==> src/rtl/rename_checkpoint_ctrl_pkg.sv <==
// Shared definitions for the rename checkpoint controller and the rename stage.
package rename_checkpoint_ctrl_pkg;

  // Number of branch checkpoint slots shared with rename (power of two, 2..16).
  localparam int NUM_CP = 4;

  // Checkpoint slot identifier.
  typedef logic [$clog2(NUM_CP)-1:0] cp_id_t;

  // Recovery sequencer states.
  typedef enum logic [1:0] {
    CP_IDLE    = 2'd0,
    CP_RESTORE = 2'd1,
    CP_FLUSH   = 2'd2
  } cp_state_t;

endpackage

==> src/rtl/rename_checkpoint_ctrl_cp_slot_tracker.sv <==
// Circular-buffer bookkeeping for branch checkpoints: head/tail pointers,
// per-slot valid bits, occupancy, in-order head drain and squash range clear.
module cp_slot_tracker #(
  parameter int NUM_CP  = 4,
  parameter int CP_BITS = $clog2(NUM_CP)
) (
  input  logic               clk,
  input  logic               rst,
  input  logic               alloc_i,
  input  logic               free_i,
  input  logic [CP_BITS-1:0] free_id_i,
  input  logic               squash_i,
  input  logic [CP_BITS-1:0] squash_id_i,
  output logic [CP_BITS-1:0] tail_o,
  output logic [NUM_CP-1:0]  valid_o,
  output logic [CP_BITS:0]   occ_o
);
  import rename_checkpoint_ctrl_pkg::*;

  localparam logic [CP_BITS-1:0] ID_ONE  = CP_BITS'(1);
  localparam logic [CP_BITS:0]   OCC_ONE = (CP_BITS+1)'(1);

  logic [CP_BITS-1:0] head_q, head_d;
  logic [CP_BITS-1:0] tail_q, tail_d;
  logic [NUM_CP-1:0]  valid_q, valid_d;
  logic [CP_BITS:0]   occ_q, occ_d;
  logic [CP_BITS:0]   older_s;
  logic [CP_BITS:0]   squash_len_s;
  logic [CP_BITS:0]   off_s;
  logic               adv_s;

  // Next-state bookkeeping: squash takes priority over allocate/free/drain.
  always_comb begin
    head_d       = head_q;
    tail_d       = tail_q;
    valid_d      = valid_q;
    occ_d        = occ_q;
    off_s        = '0;
    adv_s        = 1'b0;
    // Slots older than the mispredicted one survive; the rest (k..tail-1) go.
    older_s      = {1'b0, squash_id_i - head_q};
    squash_len_s = occ_q - older_s;
    if (squash_i) begin
      for (int i = 0; i < NUM_CP; i++) begin
        off_s = {1'b0, CP_BITS'(i) - squash_id_i};
        if (off_s < squash_len_s) begin
          valid_d[i] = 1'b0;
        end else begin
          valid_d[i] = valid_q[i];
        end
      end
      tail_d = squash_id_i;
      occ_d  = older_s;
    end else begin
      // A head slot freed this cycle drains immediately so it is reusable next cycle.
      adv_s = (occ_q != '0) &&
              (!valid_q[head_q] || (free_i && (free_id_i == head_q)));
      if (free_i) begin
        valid_d[free_id_i] = 1'b0;
      end else begin
        valid_d = valid_d;
      end
      if (alloc_i) begin
        valid_d[tail_q] = 1'b1;
        tail_d          = tail_q + ID_ONE;
      end else begin
        tail_d = tail_q;
      end
      if (adv_s) begin
        head_d = head_q + ID_ONE;
      end else begin
        head_d = head_q;
      end
      case ({alloc_i, adv_s})
        2'b10:   occ_d = occ_q + OCC_ONE;
        2'b01:   occ_d = occ_q - OCC_ONE;
        default: occ_d = occ_q;
      endcase
    end
  end

  // Bookkeeping registers.
  always_ff @(posedge clk or posedge rst) begin
    if (rst) begin
      head_q  <= '0;
      tail_q  <= '0;
      valid_q <= '0;
      occ_q   <= '0;
    end else begin
      head_q  <= head_d;
      tail_q  <= tail_d;
      valid_q <= valid_d;
      occ_q   <= occ_d;
    end
  end

  assign tail_o  = tail_q;
  assign valid_o = valid_q;
  assign occ_o   = occ_q;

endmodule

==> src/rtl/rename_checkpoint_ctrl.sv <==
// Branch checkpoint controller: grants checkpoint slots to renamed branches,
// frees them on correct resolution and sequences restore/flush on mispredict.
module rename_checkpoint_ctrl #(
  parameter int NUM_CP       = rename_checkpoint_ctrl_pkg::NUM_CP,
  parameter int CP_BITS      = $clog2(NUM_CP),
  parameter int FLUSH_CYCLES = 2
) (
  input  logic               clk,
  input  logic               rst,
  input  logic               br_valid,
  output logic               br_ready,
  output logic               capture,
  output logic [CP_BITS-1:0] capture_id,
  output logic               decode_stall,
  input  logic               resolve_valid,
  input  logic [CP_BITS-1:0] resolve_id,
  input  logic               resolve_mispred,
  output logic               restore,
  output logic [CP_BITS-1:0] restore_id,
  output logic               flush,
  output logic [CP_BITS:0]   cp_count
);
  import rename_checkpoint_ctrl_pkg::*;

  localparam logic [CP_BITS:0] OCC_FULL   = (CP_BITS+1)'(NUM_CP);
  localparam logic [3:0]       FLUSH_LOAD = 4'(FLUSH_CYCLES);

  cp_state_t          state_q, state_d;
  logic [3:0]         cnt_q, cnt_d;
  logic               restore_q, restore_d;
  logic [CP_BITS-1:0] restore_id_q, restore_id_d;
  logic               flush_q, flush_d;

  logic [CP_BITS-1:0] tail_s;
  logic [NUM_CP-1:0]  valid_s;
  logic [CP_BITS:0]   occ_s;
  logic               idle_s;
  logic               id_valid_s;
  logic               mispred_s;
  logic               free_s;
  logic               alloc_s;

  // Resolves only count in IDLE and only for live slots.
  assign idle_s     = (state_q == CP_IDLE);
  assign id_valid_s = valid_s[resolve_id];
  assign mispred_s  = resolve_valid & resolve_mispred & id_valid_s & idle_s;
  assign free_s     = resolve_valid & ~resolve_mispred & id_valid_s & idle_s;

  // Any mispredict report blocks allocation that cycle, even one later ignored.
  assign br_ready     = idle_s & (occ_s < OCC_FULL) & ~(resolve_valid & resolve_mispred);
  assign alloc_s      = br_valid & br_ready;
  assign capture      = alloc_s;
  assign capture_id   = tail_s;
  assign decode_stall = br_valid & ~br_ready;
  assign cp_count     = occ_s;

  cp_slot_tracker #(
    .NUM_CP  (NUM_CP),
    .CP_BITS (CP_BITS)
  ) u_tracker (
    .clk         (clk),
    .rst         (rst),
    .alloc_i     (alloc_s),
    .free_i      (free_s),
    .free_id_i   (resolve_id),
    .squash_i    (mispred_s),
    .squash_id_i (resolve_id),
    .tail_o      (tail_s),
    .valid_o     (valid_s),
    .occ_o       (occ_s)
  );

  // State and flush-counter registers.
  always_ff @(posedge clk or posedge rst) begin
    if (rst) begin
      state_q <= CP_IDLE;
      cnt_q   <= 4'd0;
    end else begin
      state_q <= state_d;
      cnt_q   <= cnt_d;
    end
  end

  // Next state: one RESTORE cycle, then FLUSH_CYCLES of FLUSH.
  always_comb begin
    state_d = state_q;
    cnt_d   = cnt_q;
    case (state_q)
      CP_IDLE: begin
        cnt_d = 4'd0;
        if (mispred_s) begin
          state_d = CP_RESTORE;
        end else begin
          state_d = CP_IDLE;
        end
      end
      CP_RESTORE: begin
        state_d = CP_FLUSH;
        cnt_d   = FLUSH_LOAD;
      end
      CP_FLUSH: begin
        if (cnt_q <= 4'd1) begin
          state_d = CP_IDLE;
          cnt_d   = 4'd0;
        end else begin
          state_d = CP_FLUSH;
          cnt_d   = cnt_q - 4'd1;
        end
      end
      default: begin
        state_d = CP_IDLE;
        cnt_d   = 4'd0;
      end
    endcase
  end

  // Output decode from the upcoming state so outputs are registered.
  always_comb begin
    restore_d = (state_d == CP_RESTORE);
    flush_d   = (state_d != CP_IDLE);
    if (mispred_s) begin
      restore_id_d = resolve_id;
    end else begin
      restore_id_d = restore_id_q;
    end
  end

  // Registered recovery outputs.
  always_ff @(posedge clk or posedge rst) begin
    if (rst) begin
      restore_q    <= 1'b0;
      restore_id_q <= '0;
      flush_q      <= 1'b0;
    end else begin
      restore_q    <= restore_d;
      restore_id_q <= restore_id_d;
      flush_q      <= flush_d;
    end
  end

  assign restore    = restore_q;
  assign restore_id = restore_id_q;
  assign flush      = flush_q;

endmodule

==> config.mk <==
export PLATFORM = asap7
export DESIGN_NAME = rename_checkpoint_ctrl
export DESIGN_NICKNAME = d
export VERILOG_FILES = /design/src/rtl/rename_checkpoint_ctrl_pkg.sv /design/src/rtl/rename_checkpoint_ctrl_cp_slot_tracker.sv /design/src/rtl/rename_checkpoint_ctrl.sv
export SDC_FILE = /design/constraint.sdc
export NUM_CORES = 1
export LEC_CHECK = 0
export ABC_AREA = 1
export BUFFER_PORTS_ARGS = -buffer_cell BUFx2_ASAP7_75t_R
export CORE_ASPECT_RATIO = 0.6
export CORE_MARGIN = 2
export CORE_UTILIZATION = 49
export CORNER = BC
export CTS_CLUSTER_DIAMETER = 25
export CTS_CLUSTER_SIZE = 8
export DETAILED_ROUTE_END_ITERATION = 8
export GPL_ROUTABILITY_DRIVEN = 0
export HOLD_SLACK_MARGIN = 15.0
export MAX_ROUTING_LAYER = M5
export PLACE_DENSITY = 0.79
export SYNTH_ARGS = -nofsm -noshare
export SYNTH_HDL_FRONTEND = slang
export SYNTH_HIERARCHICAL = 1
export SYNTH_MINIMUM_KEEP_SIZE = 0
export SYNTH_SLANG_ARGS = --single-unit
==> constraint.sdc <==
# times in ps, capacitances in fF
create_clock -name clk -period 290 [get_ports clk]
set_clock_uncertainty 5 [all_clocks]
set_input_delay 72.5 -clock clk [delete_from_list [all_inputs] [get_ports clk]]
set_output_delay 72.5 -clock clk [all_outputs]
set_load 3 [all_outputs]
==> results of run 1 <==
[registers in the layout, summed over array words and instances, names as in the netlist, 2 cells and up]
signal             flops
cnt_q                  4
restore_id             2
u_tracker/head_q       2
u_tracker/occ_o        3
u_tracker/tail_o       2
u_tracker/valid_o      4
[kinds of logic (layout without fill, tap and decap cells)]
logic type / Yosys count / in the layout / synth area share
adders and majority gates: 3 / 3 / 0.0196
and+or+nand+nor: 67 / 67 / 0.273
xor gates and xnor gates: 12 / 12 / 0.0820
other: 2 / 20 / 0.00367
AOI/OAI and AO/OA: 42 / 42 / 0.203
buffers and inverters: 43 / 70 / 0.101
DFF: 20 / 20 / 0.318
[final timing paths]
path	start	to	slack, ps	depth (start not counted)
setup / recovery	u_tracker/head_q[1]	u_tracker/valid_o[0]	16	7
hold / removal	cnt_q[3]	cnt_q[3]	33	1
setup reg to reg	u_tracker/head_q[1]	u_tracker/valid_o[0]	16	7
hold reg to reg	cnt_q[3]	cnt_q[3]	33	1
max in group asynchronous	rst	u_tracker/tail_o[1]	219	2
min in group asynchronous	rst	cnt_q[3]	40	2
[power groups by stage]
| stage | combinational (mW) | sequential [mW] | clock [mW] |
|---|---|---|---|
| global route | 0.619 | 0.194 | 0.0667 |
| finish | 0.594 | 0.190 | 0.0642 |
| global placement | 0.588 | 0.192 | 0 |
| CTS | 0.595 | 0.190 | 0.0645 |
| detailed placement | 0.592 | 0.193 | 0 |
| floorplan | 0.504 | 0.190 | 0 |
[metal layers]
| layer | wire length, um | global-route usage |
|---|---|---|
| M7 | 0 | - |
| M6 | 0 | - |
| M5 | 12 | 0.0112 |
| M4 | 66 | 0.0174 |
| M3 | 186 | 0.0800 |
| M2 | 203 | 0.133 |
[placed cells by master (no fill, tap or decap), types with 2 or more instances in the layout]
cell         synthesis  final
NAND2x2              3      3
XOR2x2               8      8
INVx2                2      2
AND3x1               4      4
XNOR2x2              2      2
NOR2x1              23     23
INVx1               32     32
DFFASRHQNx1         20     20
OR2x2                4      4
TIEHIx1              2     20
AND2x2               6      6
OA21x2               5      5
NOR2x2               3      3
AO32x1               4      4
INVx3                2      2
AO22x1               4      4
MAJx2                2      2
NAND3x1              3      3
AO21x1               4      4
AOI21x1              8      8
XOR2x1               2      2
BUFx2                0     21
BUFx3                3      9
NAND2x1             19     19
OAI21x1             13     13
[layout make-up]
class / instances / share of cell area
inverter: 38 / 0.0666
tap: 38 / 0.0398
multi-input combinational: 124 / 0.495
timing repair buffer: 28 / 0.0807
clock buffer: 4 / 0.0142
tie: 20 / 0.0314
sequential: 20 / 0.273
[cell usage after synthesis (4+ instances only)]
| master | n |
|---|---|
| AO32x1 | 4 |
| DFFASRHQNx1 | 20 |
| NAND2x1 | 19 |
| AND3x1 | 4 |
| OA21x2 | 5 |
| XOR2x2 | 8 |
| OR2x2 | 4 |
| OAI21x1 | 13 |
| AND2x2 | 6 |
| NOR2x1 | 23 |
| INVx1 | 32 |
| AO21x1 | 4 |
| AOI21x1 | 8 |
| AO22x1 | 4 |
[worst max-delay path: cells and delay by family (launching register included)]
kind	cells	cell delay, ps
flip-flops	1	52
buffers and inverters	2	39
AO/OA/AOI/OAI	2	39
XOR/XNOR	2	51
adder cells (fa/ha/maj)	1	74
[metrics by stage]
step | worst slack [ps] | TNS, ps | cells | hold slack [ps] | instance area [um^2]
finish | 16.5 | 0 | 272 | 32.8 | 27.8
global route | 10.5 | 0 | 272 | 35.8 | 27.8
CTS | 18.0 | 0 | 272 | 33.1 | 27.8
detailed placement | -13.0 | -40.9 | 268 | 32.9 | 27.4
global placement | -8.50 | -23.5 | 268 | 32.1 | 27.4
floorplan | 13.8 | 0 | 207 | 30.3 | 24.6
==> flow_summary.json, run 1 <==
{
  "period_share": 0.943,
  "drc": 0,
  "io_pins": 19,
  "track_usage": 0.0640,
  "hp-class": "reg -> reg",
  "ys_seq_area_frac": 0.318,
  "h-tree-depth": 1,
  "setup_viol": 0,
  "avgSynthCellArea_um2": 0.126,
  "status": "completed",
  "drive_gt1_frac": 0.316,
  "arrival_ps": 291,
  "tritoncts": "done",
  "die_width_um": 13.0,
  "hold_buffers": 0,
  "design.die.area_um2": 122,
  "grt_pass1_vias": 1525,
  "cts_setup_buffers": 0,
  "max_slew_margin": 0.712,
  "ff_latch_area_um2": 7.58,
  "n_antenna_cell": 0,
  "grt_pass1_wl_um": 775,
  "drv_cap": 0,
  "pwr-share-comb": 0.700,
  "vias": 1717,
  "seq_power_share": 0.224,
  "crit_path_max_fanout": 4,
  "p_sw_mw": 0.407,
  "fp.coreArea_um2": 45.7,
  "hold_viol": 0,
  "fin_total_pwr_mw": 0.849,
  "fin_crit_ps": 274,
  "areaGrowthSynthToFinish_pct": 16.7,
  "netlist_area_um2": 23.8,
  "internal-power_mw": 0.442,
  "end_kind": "flop",
  "via_per_inst": 6.31,
  "synthArstFlopShare": 1.00,
  "multi_input_area_um2": 13.8,
  "initial_core_util": 0.522,
  "final_util": 0.609,
  "portBuffers": 18,
  "power_frac_clock": 0.076,
  "slew_viol_final": 0,
  "synthDistinctLibCells": 34,
  "yosys_warnings": 33,
  "clock-sinks": 20,
  "max_stage_delay_ps": 74,
  "worst_pin_slew_ps": 92.3,
  "synth_flop_cell": "DFFASRHQNx1",
  "rsz0062_at_grt": "false",
  "p_leak_nw": 14.6,
  "chipHeight_um": 9.40,
  "numCtsBuffers": 3,
  "grt_overflow_total": 0,
  "clock_latency_ps": 35,
  "clk_path_buf_depth": 2,
  "drtAntennaViolNets": 0,
  "clkSlewWorstSetupHoldPaths_ps": 27,
  "drtIter0Drc": 58,
  "synth.top_cells.by_area": "DFFASRHQNx1 32%, NOR2x1 8.4%, NAND2x1 7.0%, OAI21x1 6.4%, INVx1 5.9%",
  "crit_required_ps": 308,
  "post_cts_resized": 0,
  "wirelength_um": 469,
  "wire_per_inst_um": 1.72,
  "worstSetupStartpointType": "flop",
  "clock.fmax_ghz": 3.66,
  "crit_chain": "XOR2x2 > XOR2x2 > INVx1 > FAx1 > INVx1 > AO22x1 > AO22x1",
  "powerDensity_mw_per_mm2": 30500,
  "peakVddDrop_mv": 7.13,
  "dr.pass1.iters": 3,
  "fillers": 241,
  "swShare": 0.480,
  "grt_start_max_net_pins": 14,
  "nets": 243,
  "netlist_instances": 189,
  "ys_ff_latch": 20,
  "yosysTopAreaCellShare": 0.318,
  "critPathKind": "reg -> reg",
  "rows": 19,
  "cts-root-buf": "BUFx2",
  "hpwl_um": 390,
  "yosysTopAreaCell": "DFFASRHQNx1",
  "cpMaxStageDelayCell": "FAx1"
}
No activity file was read; power rests on OpenSTA's default activity.
==> run 2: changes to the inputs <==
Settings changed: GPL_ROUTABILITY_DRIVEN 0 to not set, SYNTH_HIERARCHICAL 1 to not set, SYNTH_MINIMUM_KEEP_SIZE 0 to not set.
==> run 2 against run 1 <==
  * Sequential cell count unchanged
  * Worst setup slack better by 5.9 ps
  * Final area down 1.7%
  * Via count down 8.8%
  * Maximum frequency up 2.2%
  * Critical path depth down 2
  * Sequential power up 7%
  * Register-to-register slack better by 13 ps
  * Count of clock-buffer cells in the layout down 1
  * Non-clock buffer count up 1
  * Critical path type is now reg -> out
  * Critical endpoint is now capture
==> flow_summary.json, run 2 <==
{
  "internal-power_mw": 0.479,
  "m2Wirelength_um": 190,
  "ys_ff_latch": 20,
  "drtAntennaViolNets": 0,
  "tns_ps": 0,
  "rows": 19,
  "chipHeight_um": 9.36,
  "finalInstanceArea_um2": 27.4,
  "clock-sinks": 20,
  "fin_ws_ps": 22.4,
  "powerDensity_mw_per_mm2": 34000,
  "crit_path_max_fanout": 11,
  "max_slew_margin": 0.609,
  "drc": 0,
  "netlist_instances": 179,
  "crit_required_ps": 213,
  "synth_flop_cell": "DFFASRHQNx1",
  "ff2ff_setup_slack_ps": 29,
  "synthArstFlopShare": 1.00,
  "grt_start_max_net_pins": 21,
  "n_antenna_cell": 0,
  "fin_cells": 264,
  "design.die.area_um2": 121,
  "wire_per_inst_um": 1.55,
  "status": "completed",
  "io_pins": 19,
  "pre_cts_slack_ps": -2.27,
  "hpwl_um": 344,
  "seq_power_share": 0.220,
  "dr_wl_m4_um": 36,
  "drive_gt1_frac": 0.310,
  "dp.cells": 260,
  "wirelength_um": 408,
  "nets": 236,
  "pwr-share-comb": 0.726,
  "initial_core_util": 0.516,
  "fp.coreArea_um2": 45.4,
  "hold_buffers": 0,
  "hold_depth": 1,
  "end_kind": "output port",
  "setup_viol": 0,
  "period_share": 0.923,
  "ff_latch_area_um2": 7.58,
  "worst_pin_slew_ps": 125,
  "via_per_inst": 5.93,
  "h-tree-depth": 1,
  "post_cts_resized": 0,
  "die_width_um": 12.9,
  "worstSetupStartpointType": "flop",
  "areaGrowthSynthToFinish_pct": 16.7,
  "slew_viol_final": 0,
  "synth.top_cells.by_area": "DFFASRHQNx1 32%, OAI21x1 9.5%, NAND2x1 7.5%, NOR2x1 6.0%, XOR2x2 5.5%",
  "cts-root-buf": "BUFx2",
  "clkSlewWorstSetupHoldPaths_ps": 28,
  "yosysTopAreaCell": "DFFASRHQNx1",
  "netlist_area_um2": 23.4,
  "reg2reg_depth": 12,
  "grt_pass1_vias": 1436,
  "fin_crit_ps": 268,
  "tritoncts": "done",
  "grt_overflow_total": 0,
  "clk_path_buf_depth": 2,
  "yosys_warnings": 1,
  "dpl_cell_area_um2": 27.1,
  "ys_seq_area_frac": 0.324,
  "arrival_ps": 190,
  "multi_input_area_um2": 13.6,
  "swShare": 0.485,
  "gp_congestion": 0.605,
  "clock_latency_ps": 36,
  "fillers": 251,
  "yosysTopAreaCellShare": 0.324,
  "netlist_top_cells_count": "27 x INVx1, 20 x DFFASRHQNx1, 20 x NAND2x1, 19 x OAI21x1, 16 x NOR2x1",
  "dr_wl_m3_um": 177,
  "cts_setup_buffers": 0,
  "avgSynthCellArea_um2": 0.131,
  "layout_common_cells": "26 x INVx1, 21 x BUFx2, 20 x NAND2x1, 20 x DFFASRHQNx1, 20 x TIEHIx1",
  "rsz0062_at_grt": "false",
  "clock.fmax_ghz": 3.74,
  "peakVddDrop_mv": 10.0,
  "critPathKind": "reg -> out",
  "drtIter0Drc": 43,
  "power_frac_clock": 0.055,
  "dr.pass1.iters": 4,
  "drv_cap": 0,
  "hold_viol": 0,
  "numCtsBuffers": 3,
  "grt_pass1_wl_um": 681,
  "vias": 1566,
  "final_common_cell": "INVx1",
  "p_sw_mw": 0.451,
  "synth_most_common_cell": "INVx1",
  "portBuffers": 18,
  "synthDistinctLibCells": 30,
  "p_leak_nw": 14.7,
  "track_usage": 0.0561,
  "hp-class": "reg -> reg"
}
## run 2: cell count changes after synthesis, sizes merged, moves of 2 or more
| cell | change |
|---|---|
| AND3 | +7 |
| OA21 | -4 |
| NOR2 | -8 |
| NAND2 | +3 |
| OAI21 | +6 |
| INV | -7 |
| OR2 | -3 |
| AND2 | +2 |
| XNOR2 | +2 |
| AO22 | -3 |
| AO32 | -4 |
| AO21 | +2 |
## run 2: worst paths after layout
kind	startpoint	to
hold / removal	cnt_q[3]	cnt_q[3]
setup / recovery	state_q[1]	capture
min in group asynchronous	rst	cnt_q[3]
max in group asynchronous	rst	u_tracker.head_q[0]
setup reg to reg	u_tracker.head_q[0]	u_tracker.occ_o[2]
hold reg to reg	cnt_q[3]	cnt_q[3]
## run 2: cells by family (layout without fill, tap and decap cells)
| kind of cell | Yosys count | after routing | synth area share |
|---|---|---|---|
| buffers and inverters | 36 | 64 | 0.0933 |
| adder cells (fa/ha/maj) | 4 | 4 | 0.0286 |
| flip-flops | 20 | 20 | 0.324 |
| other | 1 | 20 | 0.00187 |
| XOR/XNOR | 13 | 13 | 0.0896 |
| AO/OA/AOI/OAI | 39 | 39 | 0.190 |
| AND/OR/NAND/NOR | 66 | 66 | 0.273 |
## run 2: worst max-delay path, stage by stage, from the launching register on
cell and delay [ps]:
DFFASRHQNx1 50, AND2x2 20, AND3x1 23, AND2x2 17, BUFx3 21, BUFx2 21
## run 2: area by class of cell
class	count	area share
clock buffers	3	0.00800
clock inverters	1	0.00267
inverters	31	0.0565
multi-input cells	122	0.498
flip-flops and latches	20	0.277
well taps	38	0.0405
tie cells	20	0.0320
repair buffers	29	0.0853
## run 2: stage by stage
| stage | power [mW] | utilization | hold WS (ps) |
|---|---|---|---|
| after floorplan | 0.773 | - | 33.2 |
| after global placement | 0.877 | 0.596 | 34.6 |
| after detailed placement | 0.884 | 0.596 | 35.3 |
| after CTS | 0.935 | 0.602 | 35.5 |
| after global routing | 0.966 | 0.602 | 37.0 |
| final | 0.930 | 0.602 | 35.3 |
## run 2: power by group through the flow
stage                     logic, mW  registers [mW]  clock network [mW]
after floorplan               0.578           0.195                   0
after global placement        0.670           0.207                   0
after detailed placement      0.677           0.208                   0
after CTS                     0.679           0.204              0.0517
after global routing          0.704           0.208              0.0541
final                         0.675           0.204              0.0510
## run 2: metal layers
layer | up-vias | global-route usage | share of wire
M7 | - | - | 0
M6 | 0 | - | 0
M5 | 0 | 0.00478 | 0.0074
M4 | 10 | 0.0195 | 0.088
M3 | 73 | 0.0788 | 0.43
M2 | 857 | 0.106 | 0.47
M1 | 626 | - | -
==> run 3: changes to the inputs <==
Settings changed: BUFFER_PORTS_ARGS -buffer_cell BUFx2_ASAP7_75t_R to -buffer_cell BUFx4_ASAP7_75t_R.
==> run 3 against run 2 <==
  * Final area is 1.7% higher
  * Sequential share of layout area is 0.46 points lower
  * Critical endpoint unchanged
  * Combinational power rose by 3%
  * Worst hold slack gained 0.44 ps
  * Via count up 0.45%
  * Largest cell class unchanged
  * First-iteration DRC count fell by 19%
  * Global-route usage is 0.18 points higher
  * Count of clock-buffer cells in the layout unchanged
  * Clock power grew 1%
==> flow_summary.json, run 3 (synthesis gave the netlist of run 2 again) <==
{
  "wire_per_inst_um": 1.58,
  "clkSlewWorstSetupHoldPaths_ps": 27,
  "powerDensity_mw_per_mm2": 34100,
  "grt_start_max_net_pins": 21,
  "worst_pin_slew_ps": 126,
  "status": "completed",
  "dpl_cell_area_um2": 27.5,
  "numCtsBuffers": 3,
  "hpwl_um": 344,
  "rsz0062_at_grt": "false",
  "post_cts_resized": 0,
  "via_per_inst": 5.96,
  "dr_wl_m4_um": 39,
  "nets": 236,
  "power_frac_clock": 0.054,
  "crit_family": "simple AND/OR/NAND/NOR gates",
  "max_slew_margin": 0.606,
  "gp_congestion": 0.603,
  "hold_viol": 0,
  "hold_buffers": 0,
  "cp_num_cells": 5,
  "die_width_um": 12.9,
  "swShare": 0.477,
  "cpMaxStageDelayCell": "DFFASRHQNx1",
  "slew_viol_final": 0,
  "fillers": 256,
  "clock.fmax_ghz": 3.67,
  "drtAntennaViolNets": 0,
  "io_pins": 19,
  "chipHeight_um": 9.36,
  "n_antenna_cell": 0,
  "h-tree-depth": 1,
  "peakVddDrop_mv": 11.7,
  "clock-sinks": 20,
  "grt_overflow_total": 0,
  "drtIter0Drc": 35,
  "layout_common_cells": "26 x INVx1, 20 x NAND2x1, 20 x DFFASRHQNx1, 20 x TIEHIx1, 19 x OAI21x1",
  "tritoncts": "done",
  "wirelength_um": 416,
  "hold_depth": 1,
  "internal-power_mw": 0.496,
  "m2Wirelength_um": 185,
  "cts-root-buf": "BUFx2",
  "crit_required_ps": 213,
  "fin_total_pwr_mw": 0.949,
  "hp-class": "reg -> reg",
  "fin_crit_ps": 272,
  "cts_setup_buffers": 0,
  "clock_latency_ps": 36,
  "period_share": 0.939,
  "arrival_ps": 195,
  "p_leak_nw": 15.2,
  "crit_path_max_fanout": 11,
  "final_common_cell": "INVx1",
  "track_usage": 0.0579,
  "dr.pass1.iters": 3,
  "critPathKind": "reg -> out",
  "end_kind": "output port",
  "portBuffers": 18,
  "p_sw_mw": 0.453,
  "seq_power_share": 0.216,
  "grt_pass1_vias": 1465,
  "worstSetupStartpointType": "flop",
  "areaGrowthSynthToFinish_pct": 18.7,
  "crit_chain": "AND2x2 > AND3x1 > AND2x2 > BUFx3 > BUFx4",
  "setup_viol": 0,
  "pwr-share-comb": 0.730,
  "fp.coreArea_um2": 45.4,
  "crit_buf_inv": 2,
  "pre_cts_slack_ps": -5.39,
  "clk_path_buf_depth": 2,
  "finalInstanceArea_um2": 27.8,
  "reg2reg_depth": 12,
  "design.die.area_um2": 121,
  "vias": 1573,
  "drv_cap": 0,
  "cpMostUsedCell": "AND2x2",
  "max_stage_delay_ps": 50,
  "initial_core_util": 0.516,
  "fin_ws_ps": 17.7,
  "drive_gt1_frac": 0.310,
  "rows": 19,
  "dr_wl_m3_um": 182,
  "drc": 0,
  "grt_pass1_wl_um": 703
}
## run 3: cell types whose count changed in the layout (fill, tap and decap cells not counted)
cell / change
BUFx2: -18
BUFx4: +18
BUFx3: +1
BUFx6f: -1
## run 3: worst register-to-register path, stage by stage, from the launching register on
cell	delay, ps
DFFASRHQNx1	61
INVx1	23
AO21x1	23
OAI22x1	15
AOI21x1	17
NAND2x2	16
INVx5	7
FAx1	17
XOR2x2	34
NAND2x1	9
OAI21x1	7
NAND2x1	9
OAI21x1	6
## run 3: area by class of cell
type	count	area [um^2]	share of cell area
inverters	31	1.55	0.0556
clock inverters	1	0.0729	0.00262
multi-input cells	122	13.6	0.490
clock buffers	3	0.219	0.00786
tie cells	20	0.875	0.0314
repair buffers	29	2.80	0.101
flip-flops and latches	20	7.58	0.273
well taps	38	1.11	0.0398
## run 3: metrics by stage
step,setup TNS [ps],hold slack [ps],std cells,util
after floorplan,-7.29,33.2,198,-
after global placement,0,34.6,260,0.606
after detailed placement,-8.43,35.8,260,0.606
after CTS,0,35.9,264,0.612
after global routing,0,36.8,264,0.612
final,0,35.7,264,0.612
## run 3: layer usage
| metal | share of wire | up-vias | global-route usage |
|---|---|---|---|
| M5 | 0.022 | 0 | 0.00854 |
| M4 | 0.094 | 13 | 0.0192 |
| M1 | - | 629 | - |
| M3 | 0.44 | 72 | 0.0778 |
| M7 | 0 | - | - |
| M6 | 0 | 0 | - |
| M2 | 0.44 | 859 | 0.111 |
## run 3: power groups by stage
stage / Sequential [mW] / Combinational, mW / Clock (mW)
2_1_floorplan: 0.195 / 0.578 / 0
3_3_place_gp: 0.207 / 0.687 / 0
3_5_place_dp: 0.208 / 0.693 / 0
4_1_cts: 0.205 / 0.695 / 0.0529
5_1_grt: 0.208 / 0.723 / 0.0551
6_report: 0.205 / 0.693 / 0.0515
## run 3: path summary, 6_finish.rpt
check | slack, ps | endpoint | from
setup / recovery | 18 | capture | state_q[1]
hold / removal | 36 | cnt_q[3] | cnt_q[3]
setup reg to reg | 29 | u_tracker.occ_o[2] | u_tracker.head_q[0]
hold reg to reg | 36 | cnt_q[3] | cnt_q[3]
max in group asynchronous | 195 | u_tracker.head_q[0] | rst
min in group asynchronous | 63 | cnt_q[3] | rst
